File: src/rtl/control_teclado_matricial_pkg.sv
// teclado_pkg: shared types, constants and helpers for the matrix keypad scanner
package teclado_pkg;
  typedef enum logic [1:0] {SCAN, DEBOUNCE, HELD, RELEASE} estado_t;
  localparam int CODE_W = 4;
  localparam int N_LINEAS = 4;
  localparam logic [N_LINEAS-1:0] FILA_RESET = 4'b1110;
  // Lowest-index active-low column wins; callers check that at least one is low
  function automatic logic [1:0] col_prioridad(input logic [N_LINEAS-1:0] c);
    return !c[0] ? 2'd0 : !c[1] ? 2'd1 : !c[2] ? 2'd2 : 2'd3;
  endfunction
  // Index of the single low bit of the one-cold row ring
  function automatic logic [1:0] fila_idx(input logic [N_LINEAS-1:0] f);
    return !f[0] ? 2'd0 : !f[1] ? 2'd1 : !f[2] ? 2'd2 : 2'd3;
  endfunction
endpackage

File: src/rtl/control_teclado_matricial_sincronizador_2ff.sv
// sincronizador_2ff: two-flop synchronizer for asynchronous inputs
module sincronizador_2ff #(
  parameter int W = 4,
  parameter logic [W-1:0] RST_VAL = '1
) (
  input  logic         i_Clk,
  input  logic         i_Rst,
  input  logic [W-1:0] i_D,
  output logic [W-1:0] o_Q
);
  logic [W-1:0] meta_q;
  // Two register stages; reset to the idle (released) level
  always_ff @(posedge i_Clk) begin
    if (i_Rst) begin
      meta_q <= RST_VAL;
      o_Q <= RST_VAL;
    end else begin
      meta_q <= i_D;
      o_Q <= meta_q;
    end
  end
endmodule

File: src/rtl/control_teclado_matricial.sv
// control_teclado_matricial: 4x4 keypad scanner with debounce; TECLADO_REPEAT_EN enables auto-repeat
module control_teclado_matricial
  import teclado_pkg::*;
#(
  parameter int PRESC_DIV      = 50000,
  parameter int DEBOUNCE_SCANS = 4,
  parameter int REPEAT_TICKS   = 250
) (
  input  logic                i_Clk,
  input  logic                i_Rst,
  input  logic [N_LINEAS-1:0] i_Columnas,
  output logic [N_LINEAS-1:0] o_Filas,
  output logic [CODE_W-1:0]   o_Tecla,
  output logic                o_Valida,
  output logic                o_Presionada
);
  localparam int PW = $clog2(PRESC_DIV);
  localparam logic [3:0] DS = 4'(DEBOUNCE_SCANS);
  logic [PW-1:0] presc_q;
  logic tick;
  logic [N_LINEAS-1:0] col_s;
  estado_t estado_q;
  logic [N_LINEAS-1:0] filas_q;
  logic [CODE_W-1:0] cand_q, tecla_q;
  logic [3:0] cnt_q, cnt_d;
  logic valida_q, pres_q;
  logic any_low, col_lat_alta, rep_fire;
  logic [1:0] col_min;
  logic [N_LINEAS-1:0] filas_d;

  sincronizador_2ff #(.W(N_LINEAS), .RST_VAL('1)) u_sync (
    .i_Clk(i_Clk),
    .i_Rst(i_Rst),
    .i_D  (i_Columnas),
    .o_Q  (col_s)
  );

  assign tick = presc_q == PW'(PRESC_DIV - 1);
  assign any_low = ~&col_s;
  assign col_min = col_prioridad(col_s);
  assign col_lat_alta = col_s[cand_q[1:0]];
  assign cnt_d = &cnt_q ? cnt_q : cnt_q + 4'd1;
  assign filas_d = {filas_q[N_LINEAS-2:0], filas_q[N_LINEAS-1]};
  assign o_Filas = filas_q;
  assign o_Tecla = tecla_q;
  assign o_Valida = valida_q;
  assign o_Presionada = pres_q;

  // Prescaler: one-cycle tick every PRESC_DIV cycles
  always_ff @(posedge i_Clk) begin
    if (i_Rst || tick) presc_q <= '0;
    else presc_q <= presc_q + PW'(1);
  end

`ifdef TECLADO_REPEAT_EN
  localparam int RW = $clog2(REPEAT_TICKS + 1);
  logic [RW-1:0] rep_q;
  assign rep_fire = tick && estado_q == HELD && !col_lat_alta && rep_q == RW'(REPEAT_TICKS - 1);
  // Repeat counter: counts held ticks, cleared whenever the key is not in HELD
  always_ff @(posedge i_Clk) begin
    if (i_Rst || estado_q != HELD) rep_q <= '0;
    else if (tick && !col_lat_alta) rep_q <= rep_fire ? '0 : rep_q + RW'(1);
  end
`else
  assign rep_fire = 1'b0;
`endif

  // Scan/debounce FSM with registered outputs; all decisions happen on ticks
  always_ff @(posedge i_Clk) begin
    if (i_Rst) begin
      estado_q <= SCAN;
      filas_q <= FILA_RESET;
      cand_q <= '0;
      cnt_q <= '0;
      tecla_q <= '0;
      valida_q <= 1'b0;
      pres_q <= 1'b0;
    end else begin
      valida_q <= 1'b0;
      if (tick) begin
        case (estado_q)
          SCAN: begin
            if (any_low) begin
              cand_q <= {fila_idx(filas_q), col_min};
              cnt_q <= 4'd1;
              if (DS == 4'd1) begin
                tecla_q <= {fila_idx(filas_q), col_min};
                valida_q <= 1'b1;
                pres_q <= 1'b1;
                estado_q <= HELD;
              end else begin
                estado_q <= DEBOUNCE;
              end
            end else begin
              filas_q <= filas_d;
            end
          end
          DEBOUNCE: begin
            if (any_low && col_min == cand_q[1:0]) begin
              cnt_q <= cnt_d;
              if (cnt_d == DS) begin
                tecla_q <= cand_q;
                valida_q <= 1'b1;
                pres_q <= 1'b1;
                estado_q <= HELD;
              end
            end else begin
              estado_q <= SCAN;
            end
          end
          HELD: begin
            if (col_lat_alta) begin
              cnt_q <= 4'd1;
              if (DS == 4'd1) begin
                pres_q <= 1'b0;
                filas_q <= filas_d;
                estado_q <= SCAN;
              end else begin
                estado_q <= RELEASE;
              end
            end else begin
              valida_q <= rep_fire;
            end
          end
          default: begin
            if (col_lat_alta) begin
              cnt_q <= cnt_d;
              if (cnt_d == DS) begin
                pres_q <= 1'b0;
                filas_q <= filas_d;
                estado_q <= SCAN;
              end
            end else begin
              estado_q <= HELD;
            end
          end
        endcase
      end
    end
  end
endmodule

File: config.mk
export PLATFORM = asap7
export DESIGN_NAME = control_teclado_matricial
export DESIGN_NICKNAME = d
export VERILOG_FILES = /design/src/rtl/control_teclado_matricial_pkg.sv /design/src/rtl/control_teclado_matricial_sincronizador_2ff.sv /design/src/rtl/control_teclado_matricial.sv
export SDC_FILE = /design/constraint.sdc
export NUM_CORES = 1
export LEC_CHECK = 0
export ABC_AREA = 0
export BUFFER_PORTS_ARGS = -buffer_cell BUFx2_ASAP7_75t_R
export CAP_MARGIN = 20
export CORE_UTILIZATION = 35
export CORNER = BC
export DETAILED_ROUTE_END_ITERATION = 8
export HOLD_SLACK_MARGIN = 5.0
export PLACE_DENSITY = 0.54
export SETUP_SLACK_MARGIN = 50.0
export SYNTH_ARGS = -nofsm -noshare
export SYNTH_HDL_FRONTEND = slang
export SYNTH_SLANG_ARGS = --single-unit
File: constraint.sdc
# times in ps, capacitances in fF
create_clock -name i_Clk -period 590 [get_ports i_Clk]
set_input_delay 118 -clock i_Clk [delete_from_list [all_inputs] [get_ports i_Clk]]
set_output_delay 118 -clock i_Clk [all_outputs]
set_load 5 [all_outputs]
---- Yosys cells after proc, flatten, opt, wreduce, memory -nomap -nowiden ----
Index checks and enable logic that the tools add are counted.
operators by class
  $add $sub $neg .......................... 2
  $mul .................................... 0
  divide/modulo/power cells ............... 0
  magnitude comparators ................... 1
  eq/ne operators ......................... 11
  shifts and indexed selects .............. 0
  muxes and demuxes ....................... 31
  bitwise operators ....................... 6
  reductions and logical operators ........ 19
operators with widths
  cell                     count
  $mux W4                  8
  $mux W2                  10
  $reduce_and A5 Y1        4
  $add A16 B1 Y16 const B  1
  $eq A16 B16 Y1 const B   1
  $pmux W4 S3              1
  $reduce_and A4 Y1        3
  $mux W1                  8
  $ne A2 B2 Y1 const B     4
  $pmux W4 S2              1
  $not A1 Y1               6
  $pmux W2 S3              1
  $reduce_bool A2 Y1       3
  $ne A5 B1 Y1 const B     1
  $add A4 B1 Y4 const B    1
  $eq A4 B3 Y1 const B     1
  $reduce_or A2 Y1         2
  $reduce_or A4 Y1         1
  $lt A2 B3 Y1 const B     1
  $ne A3 B3 Y1 const B     1
  $reduce_and A3 Y1        1
  $reduce_bool A3 Y1       1
  $bmux W1 S2              1
  $eq A2 B1 Y1 const B     1
  other kinds (7)          7
storage, ports and cells
  register bits after elaboration ......... 44
  latch bits .............................. 0
  RAM bits ................................ 0
  ROM bits ................................ 0
  bits of input ports ..................... 6
  logic and storage cells ................. 80
  memories kept ........................... 0

---- Depth between registers and ports, before layout ----
Gate-level depths: netlist of run 1.
  word-level depth ........................ 7
  mapped depth ............................ 8
  depth with buffers taken out ............ 6

---- Hierarchy ----
From an unflattened synthesis of run 1, not the netlist that was laid out.
unflattened totals
  cells, all modules ...................... 234
  area total of the unflattened synthesis .. 30.589 µm²
modules (own cells, without submodules)
  module                     instances  cells each  area each (µm²)  sequential area each (µm²)
  control_teclado_matricial  1          213         27.060           10.498
  sincronizador_2ff          1          21          3.528            2.333

---- Worst setup path before layout of run 1 ----
No wires, ideal clock.
  path type ............................... flip-flop to flip-flop
  from .................................... reg presc_q[1]
  to ...................................... reg presc_q[15]
  library setup time ...................... 14.9 ps
  arrival time ............................ 221.1 ps
  path slack .............................. 354.0 ps
  cell stages (with the launch flop) ...... 7
  period minus slack after synthesis ...... 236.0 ps
  path through ............................ DFFHQNx1 OR5x1 OR5x1 OR3x2 OR3x1 XNOR2x1 AND2x4
on the way
  cells in the longest elaborated chain, start to end .. 2
ends and longest elaborated chain
  item                                                     RTL line                         text
  start: declaration                                       control_teclado_matricial.sv:19  logic [PW-1:0] presc_q;
  start signal: assignment                                 control_teclado_matricial.sv:52  else presc_q <= presc_q + PW'(1);
  branches (longest 2 deep; another with $add A16 B1 Y16)  --
Parallel ways; which one is timed is not known.
A chain may end at the register's enable or synchronous reset.

---- Worst setup path after layout of run 1 ----
  from .................................... reg presc_q[0]
  to ...................................... reg presc_q[15]
Same word-level chain as after synthesis.

==> results of run 1 <==
[power breakdown]
part	switching [uW]	internal [uW]	total (uW)
clock network	38.6	46.6	85.2
registers	2.14	113	115
logic	5.48	4.49	9.99
total	46.2	164	211
[worst reg2reg max path: stages (launching register included)]
cell                  delay, ps
DFFHQNx1_ASAP7_75t_R         58
OR5x1_ASAP7_75t_R            48
OR5x1_ASAP7_75t_R            48
OR3x2_ASAP7_75t_R            35
OR3x1_ASAP7_75t_R            29
XNOR2x1_ASAP7_75t_R          12
AND2x4_ASAP7_75t_R           15
[metrics by stage]
step,utilization (%),hold WS [ps],std cells,power [uW]
after floorplan,-,30.4,231,129
after global placement,38.2,30.6,302,130
after detailed placement,38.2,30.8,302,130
after CTS,39.5,32.1,310,212
after global routing,39.5,33.1,310,216
final,39.5,31.8,310,211
[logic make-up (layout without fill, tap and decap cells)]
| logic type | count (synthesis) | after routing |
|---|---|---|
| DFF | 44 | 44 |
| xor gates and xnor gates | 4 | 4 |
| AOI/OAI and AO/OA | 48 | 48 |
| buffers and inverters | 39 | 50 |
| and+or+nand+nor | 96 | 96 |
[worst paths after layout]
kind | slack [ps] | from | endpoint
setup / recovery | 338 | presc_q[0]$_SDFF_PP0_ | presc_q[15]$_SDFF_PP0_
setup reg to reg | 338 | presc_q[0]$_SDFF_PP0_ | presc_q[15]$_SDFF_PP0_
hold reg to reg | 32 | u_sync.meta_q[0]$_SDFF_PP1_ | u_sync.o_Q[0]$_SDFF_PP1_
hold / removal | 32 | u_sync.meta_q[0]$_SDFF_PP1_ | u_sync.o_Q[0]$_SDFF_PP1_
[flip-flops by register name, summed over array words and instances, names as in the netlist]
register	count
u_sync.meta_q	4
o_Tecla	4
presc_q	16
o_Filas	4
cand_q	4
o_Valida	1
u_sync.o_Q	4
estado_q	2
o_Presionada	1
cnt_q	4
[routing by layer]
metal  part of all wire (%)  global-route usage [%]  routed length [um]
M7                        0                       0                   0
M6                        0                       0                   0
M5                      2.4                    1.47                  11
M4                      6.1                    1.74                  28
M3                       42                    8.08                 192
M2                       49                    12.1                 226
[Yosys cell counts (all sizes together) (4+ instances only)]
master  instances  area share, %
DFFHQN         44             42
INV            27            3.9
OR5             4            1.5
OR2             6            1.7
OAI21          11            4.2
AO21           10            2.9
AND3           24            6.9
OR3            15            4.4
NAND2          21            6.1
OA211           9            3.5
AOI211          4            2.3
BUF            12            3.1
NOR2            7            2.0
AOI21           4            1.5
AND2           10            3.1
OA21            6            2.0
[cell type report]
cell class | instances | area [um^2] | area share, %
flip-flops and latches | 44 | 12.8 | 38.3
well taps | 68 | 1.98 | 5.92
clock inverters | 1 | 0.0729 | 0.218
repair buffers | 15 | 1.09 | 3.27
multi-input cells | 148 | 15.3 | 45.6
clock buffers | 7 | 1.04 | 3.09
inverters | 27 | 1.18 | 3.53
==> results.env, run 1 <==
STATUS='finished clean'
CORE.ROWCOUNT=34
FP.DIEH_UM=11.3
DRCVIOLATIONCOUNT=0
TIGHTESTPINTRANSITION_PS=134
CLK_PIN_SLEW_PS=32
MIN_PATH_CELLS=1
SYNTH-COMPOUND-AREA-SHARE_PCT=19.0
PLACEMENT.SETUP.WORST_SLACK_PS=304
SYNTH.DISTINCT_CELLS=29
SYNTHESIS.INSTANCES=231
DRTITER0DRC=47
POWER.DENSITY_mW_PER_MM2=6290
WORSTSETUPPATHTYPE='register to register'
CRITPATHMOSTFREQUENTCELL='OR5x1_ASAP7_75t_R'
SYNTH_SEQ_AREA_SHARE_PCT=42.4
FIRST_GLOBAL_VIAS=1756
TIMING.CRITICAL_PATH.TO_TYPE='register'
POST_SYNTH_ARST_SHARE_PCT=0
CRIT_PATH_MAX_FANOUT=6
WORST_EP_ARRIVAL_TIME_PS=286
CRITICAL_PATH.TOP_DELAY_FAMILY='simple AND/OR/NAND/NOR gates'
PLACED_CELL_AREA_UM2=32.4
PLACE_HPWL_UM=331
MAXCLOCKFREQUENCY_GHz=3.97
DIE_AREA_UM2=128
SYNTH.AVG_CELL_AREA_UM2=0.131
CLKLATENCYLATEPIN_PS=42
WORST_SLEW_MARGIN_REL_PCT=58.3
UNREPAIRED_SETUP_ENDPOINTS_AFTER_GLOBAL_ROUTING='false'
YOSYS_WARNINGS=1
FIRST_PASS_GRT_WIRE_LENGTH_UM=780
TIMING.REG2REG.WORST_PATH_DEPTH=6
VIA_COUNT=1904
SIMPLE_GATE_AREA_SHARE_OF_THE_YOSYS_NETLIST_PCT=29.4
GLOBAL_ROUTE.OVERFLOW_TOTAL=0
CLOCK_BUFFERS_CREATED_BY_TRITONCTS=5
WORST_PATH_REQUIRED_PS=624
FLOORPLAN.IO_PINS=16
SYNTH-ADDER-AREA-SHARE_PCT=0
SYNTHESIS.AREA_UM2=30.2
SYNTH_COMB_AREA_LEADER='simple AND/OR/NAND/NOR gates'
CRITICAL_PATH.STARTPOINT_TYPE='register'
LAYOUT-DRIVE-GT1-SHARE_PCT=24.8
TIMING_HOLD_VIOLATIONS_FINAL=0
STAGE_DELAY_OF_THE_SLOWEST_CELL_ON_THE_CRITICAL_PATH_PS=58
CORE_FOOTPRINT_UM2=84.8
ROUTEDWLPERCELL_UM=1.48
CTS_SINKS=44
ROUTABILITYCONGESTION=0.540
CRITICAL_PATH_DEPTH=6
PERIOD_SHARE_PCT=42.7
SYNTH_XOR_AREA_SHARE_PCT=2.17
POST_DRT_VIA_CELL_RATIO=6.14
FINAL_CELL_MIX='DFFHQNx1_ASAP7_75t_R, INVx1_ASAP7_75t_R, AND3x1_ASAP7_75t_R'
MAX_VDD_DROP_mV=1.73
CTS_MAX_PATH_BUFFERS=2
SYNTH-MAIN-FF-CELL='DFFHQNx1_ASAP7_75t_R'
GRT_START_MAX_NET_PINS=26
PORT_BUFFERS=15
DRT-TOTAL-WL_UM=458
CTS_HOLD_BUF=0
CHIPWIDTH_UM=11.3
TOTALNEGATIVESETUPSLACK_PS=0
MASTER_CELL_OF_THE_CLOCK_ROOT_BUFFER='BUFx2_ASAP7_75t_R'
MAXCAPVIOLATIONS=0
TIMING.FINAL.WS_SETUP_PS=338
TIMING.CLOCK.SKEW_PS=4.45
TOTAL_LEAKAGE_POWER_uW=0.0204
DRT_ANTENNA_NET_COUNT=0
YOSYS_REGISTER_BITS=44
CRITICAL-PATH-SLOWEST-CELL='DFFHQNx1_ASAP7_75t_R'
DESIGN_AREA_UM2=33.5
SYNTH_FP_NETS=237
HTREE_NUM_LEVELS=2
CLOCK_TREE_FROM_TRITONCTS='done'
FILLCELLCOUNT=442
FINAL_MAX_SLEW_VIOL_COUNT=0
GROUTE.USAGE.OVERALL_PCT=4.75
ANTENNA_FIX_CELLS=0
CP.BUFFERS_INVERTERS=0
POST_CTS.REPAIR.SETUP_BUFFERS=0
COMMONEST_NON_FILL_NON_TAP_CELL_IN_THE_LAYOUT='DFFHQNx1_ASAP7_75t_R'
POST-ROUTE-MIN-PERIOD_PS=252
DESIGN.FINAL.NETS=247
START_UTIL_PCT=35.7
POST_CTS.RESIZED_INSTANCES=0
DRTPASS1ITERATIONS=2
CRIT_CHAIN='OR5x1, OR5x1, OR3x2, OR3x1, XNOR2x1, AND2x4'
REPORT.FINAL.SETUP_VIOL=0
AREA_DELTA_SYNTH_FINAL_PCT=10.7
MIN_PATH_TYPE='register to register'
Power figures use the tool's default switching activity.
==> run 2, diff against run 1 <==
--- a/config.mk
+++ b/config.mk
@@ -5,7 +5,7 @@
 export SDC_FILE = /design/constraint.sdc
 export NUM_CORES = 1
 export LEC_CHECK = 0
-export ABC_AREA = 0
+export ABC_AREA = 1
 export BUFFER_PORTS_ARGS = -buffer_cell BUFx2_ASAP7_75t_R
 export CAP_MARGIN = 20
 export CORE_UTILIZATION = 35
==> constraint.sdc (replaced) <==
# times in ps, capacitances in fF
create_clock -name i_Clk -period 265 [get_ports i_Clk]
set_input_delay 53 -clock i_Clk [delete_from_list [all_inputs] [get_ports i_Clk]]
set_output_delay 53 -clock i_Clk [all_outputs]
set_load 5 [all_outputs]
==> run 2 against run 1 <==
  * Final cell count grew 30%
  * Power grew 130%
  * Clock power is 120% higher
  * Critical path depth rose by 4
  * First-iteration DRC count fell by 2.1%
  * Via count is 18% higher
  * Area after synthesis rose by 24%
==> results.env, run 2 <==
WORST_SLEW_MARGIN_REL_PCT=71.0
CRITICAL-PATH-SLOWEST-CELL='DFFHQNx2_ASAP7_75t_R'
FIRST_PASS_GRT_WIRE_LENGTH_UM=1010
POST_SYNTH_ARST_SHARE_PCT=0
GLOBAL_ROUTE.OVERFLOW_TOTAL=0
TIMING.FINAL.WS_SETUP_PS=58.4
MAXCAPVIOLATIONS=0
SYNTH.LARGEST_AREA_CELL='DFFHQNx1_ASAP7_75t_R'
DESIGN.FINAL.NETS=333
HTREE_NUM_LEVELS=2
SYNTHESIS.INSTANCES=299
DRTITER0DRC=46
CLK_PIN_SLEW_PS=31
DP_CELLS=382
MAX_VDD_DROP_mV=3.51
DRTPASS1ITERATIONS=3
PORT_BUFFERS=15
CLKLATENCYLATEPIN_PS=42
POWER.DENSITY_mW_PER_MM2=11100
VIA_COUNT=2249
FLOORPLAN.IO_PINS=16
FF2FF_SETUP_SLACK_PS=58
ANTENNA_FIX_CELLS=0
CORE.ROWCOUNT=37
CHIPWIDTH_UM=12.3
TIMING_HOLD_VIOLATIONS_FINAL=0
CRIT_CHAIN='BUFx3, OAI21x1, NOR2x1, NOR2x1, INVx1, OAI21x1, INVx1, NOR2x1, NAND2x1, NAND3x1'
FIRST_GLOBAL_VIAS=2215
SYNTHESIS.AREA_UM2=37.4
CTS_MAX_PATH_BUFFERS=2
TOTALNEGATIVESETUPSLACK_PS=0
ROUTEDWLPERCELL_UM=1.48
CRITICAL_PATH.TOP_DELAY_FAMILY='simple AND/OR/NAND/NOR gates'
CRITICAL_PATH.STARTPOINT_TYPE='register'
DRT-TOTAL-WL_UM=595
YOSYS_REGISTER_BITS=44
FP.DIEH_UM=12.3
SYNTH_TOP_AREA_CELLS='DFFHQNx1_ASAP7_75t_R, NAND2x1_ASAP7_75t_R, NAND3x1_ASAP7_75t_R'
TOTAL_LEAKAGE_POWER_uW=0.0273
UNREPAIRED_SETUP_ENDPOINTS_AFTER_GLOBAL_ROUTING='true'
REGMOSTFLOPS='presc_q'
SYNTH-MAIN-FF-CELL='DFFHQNx1_ASAP7_75t_R'
WORST_PATH_REQUIRED_PS=294
CORE_FOOTPRINT_UM2=102
POST-ROUTE-MIN-PERIOD_PS=207
SYNTH_FP_NETS=305
DRT_ANTENNA_NET_COUNT=0
LARGEST_REG_FLOPS=16
LAYOUT-DRIVE-GT1-SHARE_PCT=24.7
FINAL_CELL_MIX='INVx1_ASAP7_75t_R, NAND2x1_ASAP7_75t_R, DFFHQNx1_ASAP7_75t_R'
WORST_EP_ARRIVAL_TIME_PS=236
SYNTH.AVG_CELL_AREA_UM2=0.125
DRCVIOLATIONCOUNT=0
AREA_DELTA_SYNTH_FINAL_PCT=14.1
SYNTH_TOP_CELL_AREA_SHARE_PCT=34.3
WORSTSETUPPATHTYPE='register to register'
TIMING.CLOCK.SKEW_PS=4.24
CLOCK_TREE_FROM_TRITONCTS='done'
SYNTH_SEQ_AREA_SHARE_PCT=34.3
MASTER_CELL_OF_THE_CLOCK_ROOT_BUFFER='BUFx2_ASAP7_75t_R'
STATUS='finished clean'
PLACEMENT.SETUP.WORST_SLACK_PS=49.0
FILLCELLCOUNT=542
PERIOD_SHARE_PCT=78.0
MIN_PATH_TYPE='input port to register'
START_UTIL_PCT=36.4
SYNTHMOSTINSTANTIATEDCELL='INVx1_ASAP7_75t_R'
MIN_PATH_CELLS=2
MIN_FROM='i_Columnas[1]'
CTS_SINKS=44
TIGHTESTPINTRANSITION_PS=92.8
R2R-END='o_Filas[2]$_SDFFE_PP1P_'
DIE_AREA_UM2=152
ROUTABILITYCONGESTION=0.518
PLACE_HPWL_UM=452
CLOCK_BUFFERS_CREATED_BY_TRITONCTS=5
FINAL_MAX_SLEW_VIOL_COUNT=0
YOSYS_WARNINGS=1
REPORT.FINAL.SETUP_VIOL=0
HOLD-PATH-ENDPOINT='u_sync.meta_q[1]$_SDFF_PP1_'
CRIT_PATH_MAX_FANOUT=5
GROUTE.USAGE.OVERALL_PCT=5.12
CP.BUFFERS_INVERTERS=3
GRT_START_MAX_NET_PINS=19
MAXCLOCKFREQUENCY_GHz=4.84
CRITICAL_PATH.REG2REG.STARTPOINT='cand_q[0]$_SDFFE_PP0P_'
COMMONEST_NON_FILL_NON_TAP_CELL_IN_THE_LAYOUT='INVx1_ASAP7_75t_R'
FINISH.CELL_COUNT_WITHOUT_FILLERS=402
CRITPATHMOSTFREQUENTCELL='NOR2x1_ASAP7_75t_R'
STAGE_DELAY_OF_THE_SLOWEST_CELL_ON_THE_CRITICAL_PATH_PS=55
POST_DRT_VIA_CELL_RATIO=5.59
SYNTH.DISTINCT_CELLS=27
TIMING.CRITICAL_PATH.TO_TYPE='register'
TIMING.REG2REG.WORST_PATH_DEPTH=10
SYNTH.TOP_CELLS.BY_COUNT='INVx1_ASAP7_75t_R, DFFHQNx1_ASAP7_75t_R, NAND2x1_ASAP7_75t_R, NOR2x1_ASAP7_75t_R, NAND3x1_ASAP7_75t_R'
[run 2: where the power goes]
group / internal [uW] / switching, uW / leakage (uW)
clock network: 104 / 87.3 / 0.000951
registers: 252 / 3.37 / 0.00704
logic: 9.61 / 19.3 / 0.0193
total: 365 / 110 / 0.0273
[run 2: layout make-up]
cell class | count | area (um^2) | share of cell area [%]
Multi-Input combinational cell | 194 | 21.6 | 50.7
Sequential cell | 44 | 12.9 | 30.2
Inverter | 54 | 2.49 | 5.85
Clock buffer | 7 | 1.04 | 2.43
Tap cell | 74 | 2.16 | 5.06
Timing Repair Buffer | 28 | 2.35 | 5.51
Clock inverter | 1 | 0.0729 | 0.171
[run 2: kinds of logic after synthesis]
logic type / Yosys count / share of synthesized area, %
compound gates: 46 / 13.7
xor+xnor: 7 / 3.01
buf+inv: 62 / 8.51
simple gates: 140 / 40.4
flops: 44 / 34.3
[run 2: worst max-delay path by stage]
stage	startpoint	cells after the start	endpoint
detailed placement	presc_q[0]$_SDFF_PP0_	9	o_Filas[0]$_SDFFE_PP0P_
global route	presc_q[0]$_SDFF_PP0_	10	o_Filas[3]$_SDFFE_PP1P_
floorplan	presc_q[0]$_SDFF_PP0_	9	o_Filas[0]$_SDFFE_PP0P_
CTS	presc_q[0]$_SDFF_PP0_	8	o_Filas[1]$_SDFFE_PP1P_
finish	cand_q[0]$_SDFFE_PP0P_	10	o_Filas[2]$_SDFFE_PP1P_
global placement	presc_q[0]$_SDFF_PP0_	9	o_Tecla[0]$_SDFFE_PP0P_
[run 2: through the flow]
stage | util [%] | hold slack, ps | power [uW] | cell area (um^2)
floorplan | - | 30.4 | 291 | 37.4
global placement | 39.1 | 30.4 | 293 | 40.1
detailed placement | 39.1 | 30.6 | 293 | 40.1
CTS | 40.2 | 20.3 | 479 | 41.2
global route | 41.6 | 17.7 | 490 | 42.6
finish | 41.6 | 22.2 | 475 | 42.6
[run 2: metal layers]
metal  global-route usage, %  vias up  wire [um]
M3                      9.84       37        286
M2                      11.9     1209        270
M5                      1.75        0         13
M4                      1.59        6         25
M6                         0        0          0
M7                         0        -          0
M1                         -      997          -
[run 2: repair_timing]
| action | in CTS | in global routing |
|---|---|---|
| cloned | 0 | 1 |
| gates resized for setup | 0 | 9 |
| hold buffers | 0 | 0 |
| setup endpoints to repair | 6 | 29 |
| setup buffers | 0 | 11 |
| pin swaps | 0 | 7 |
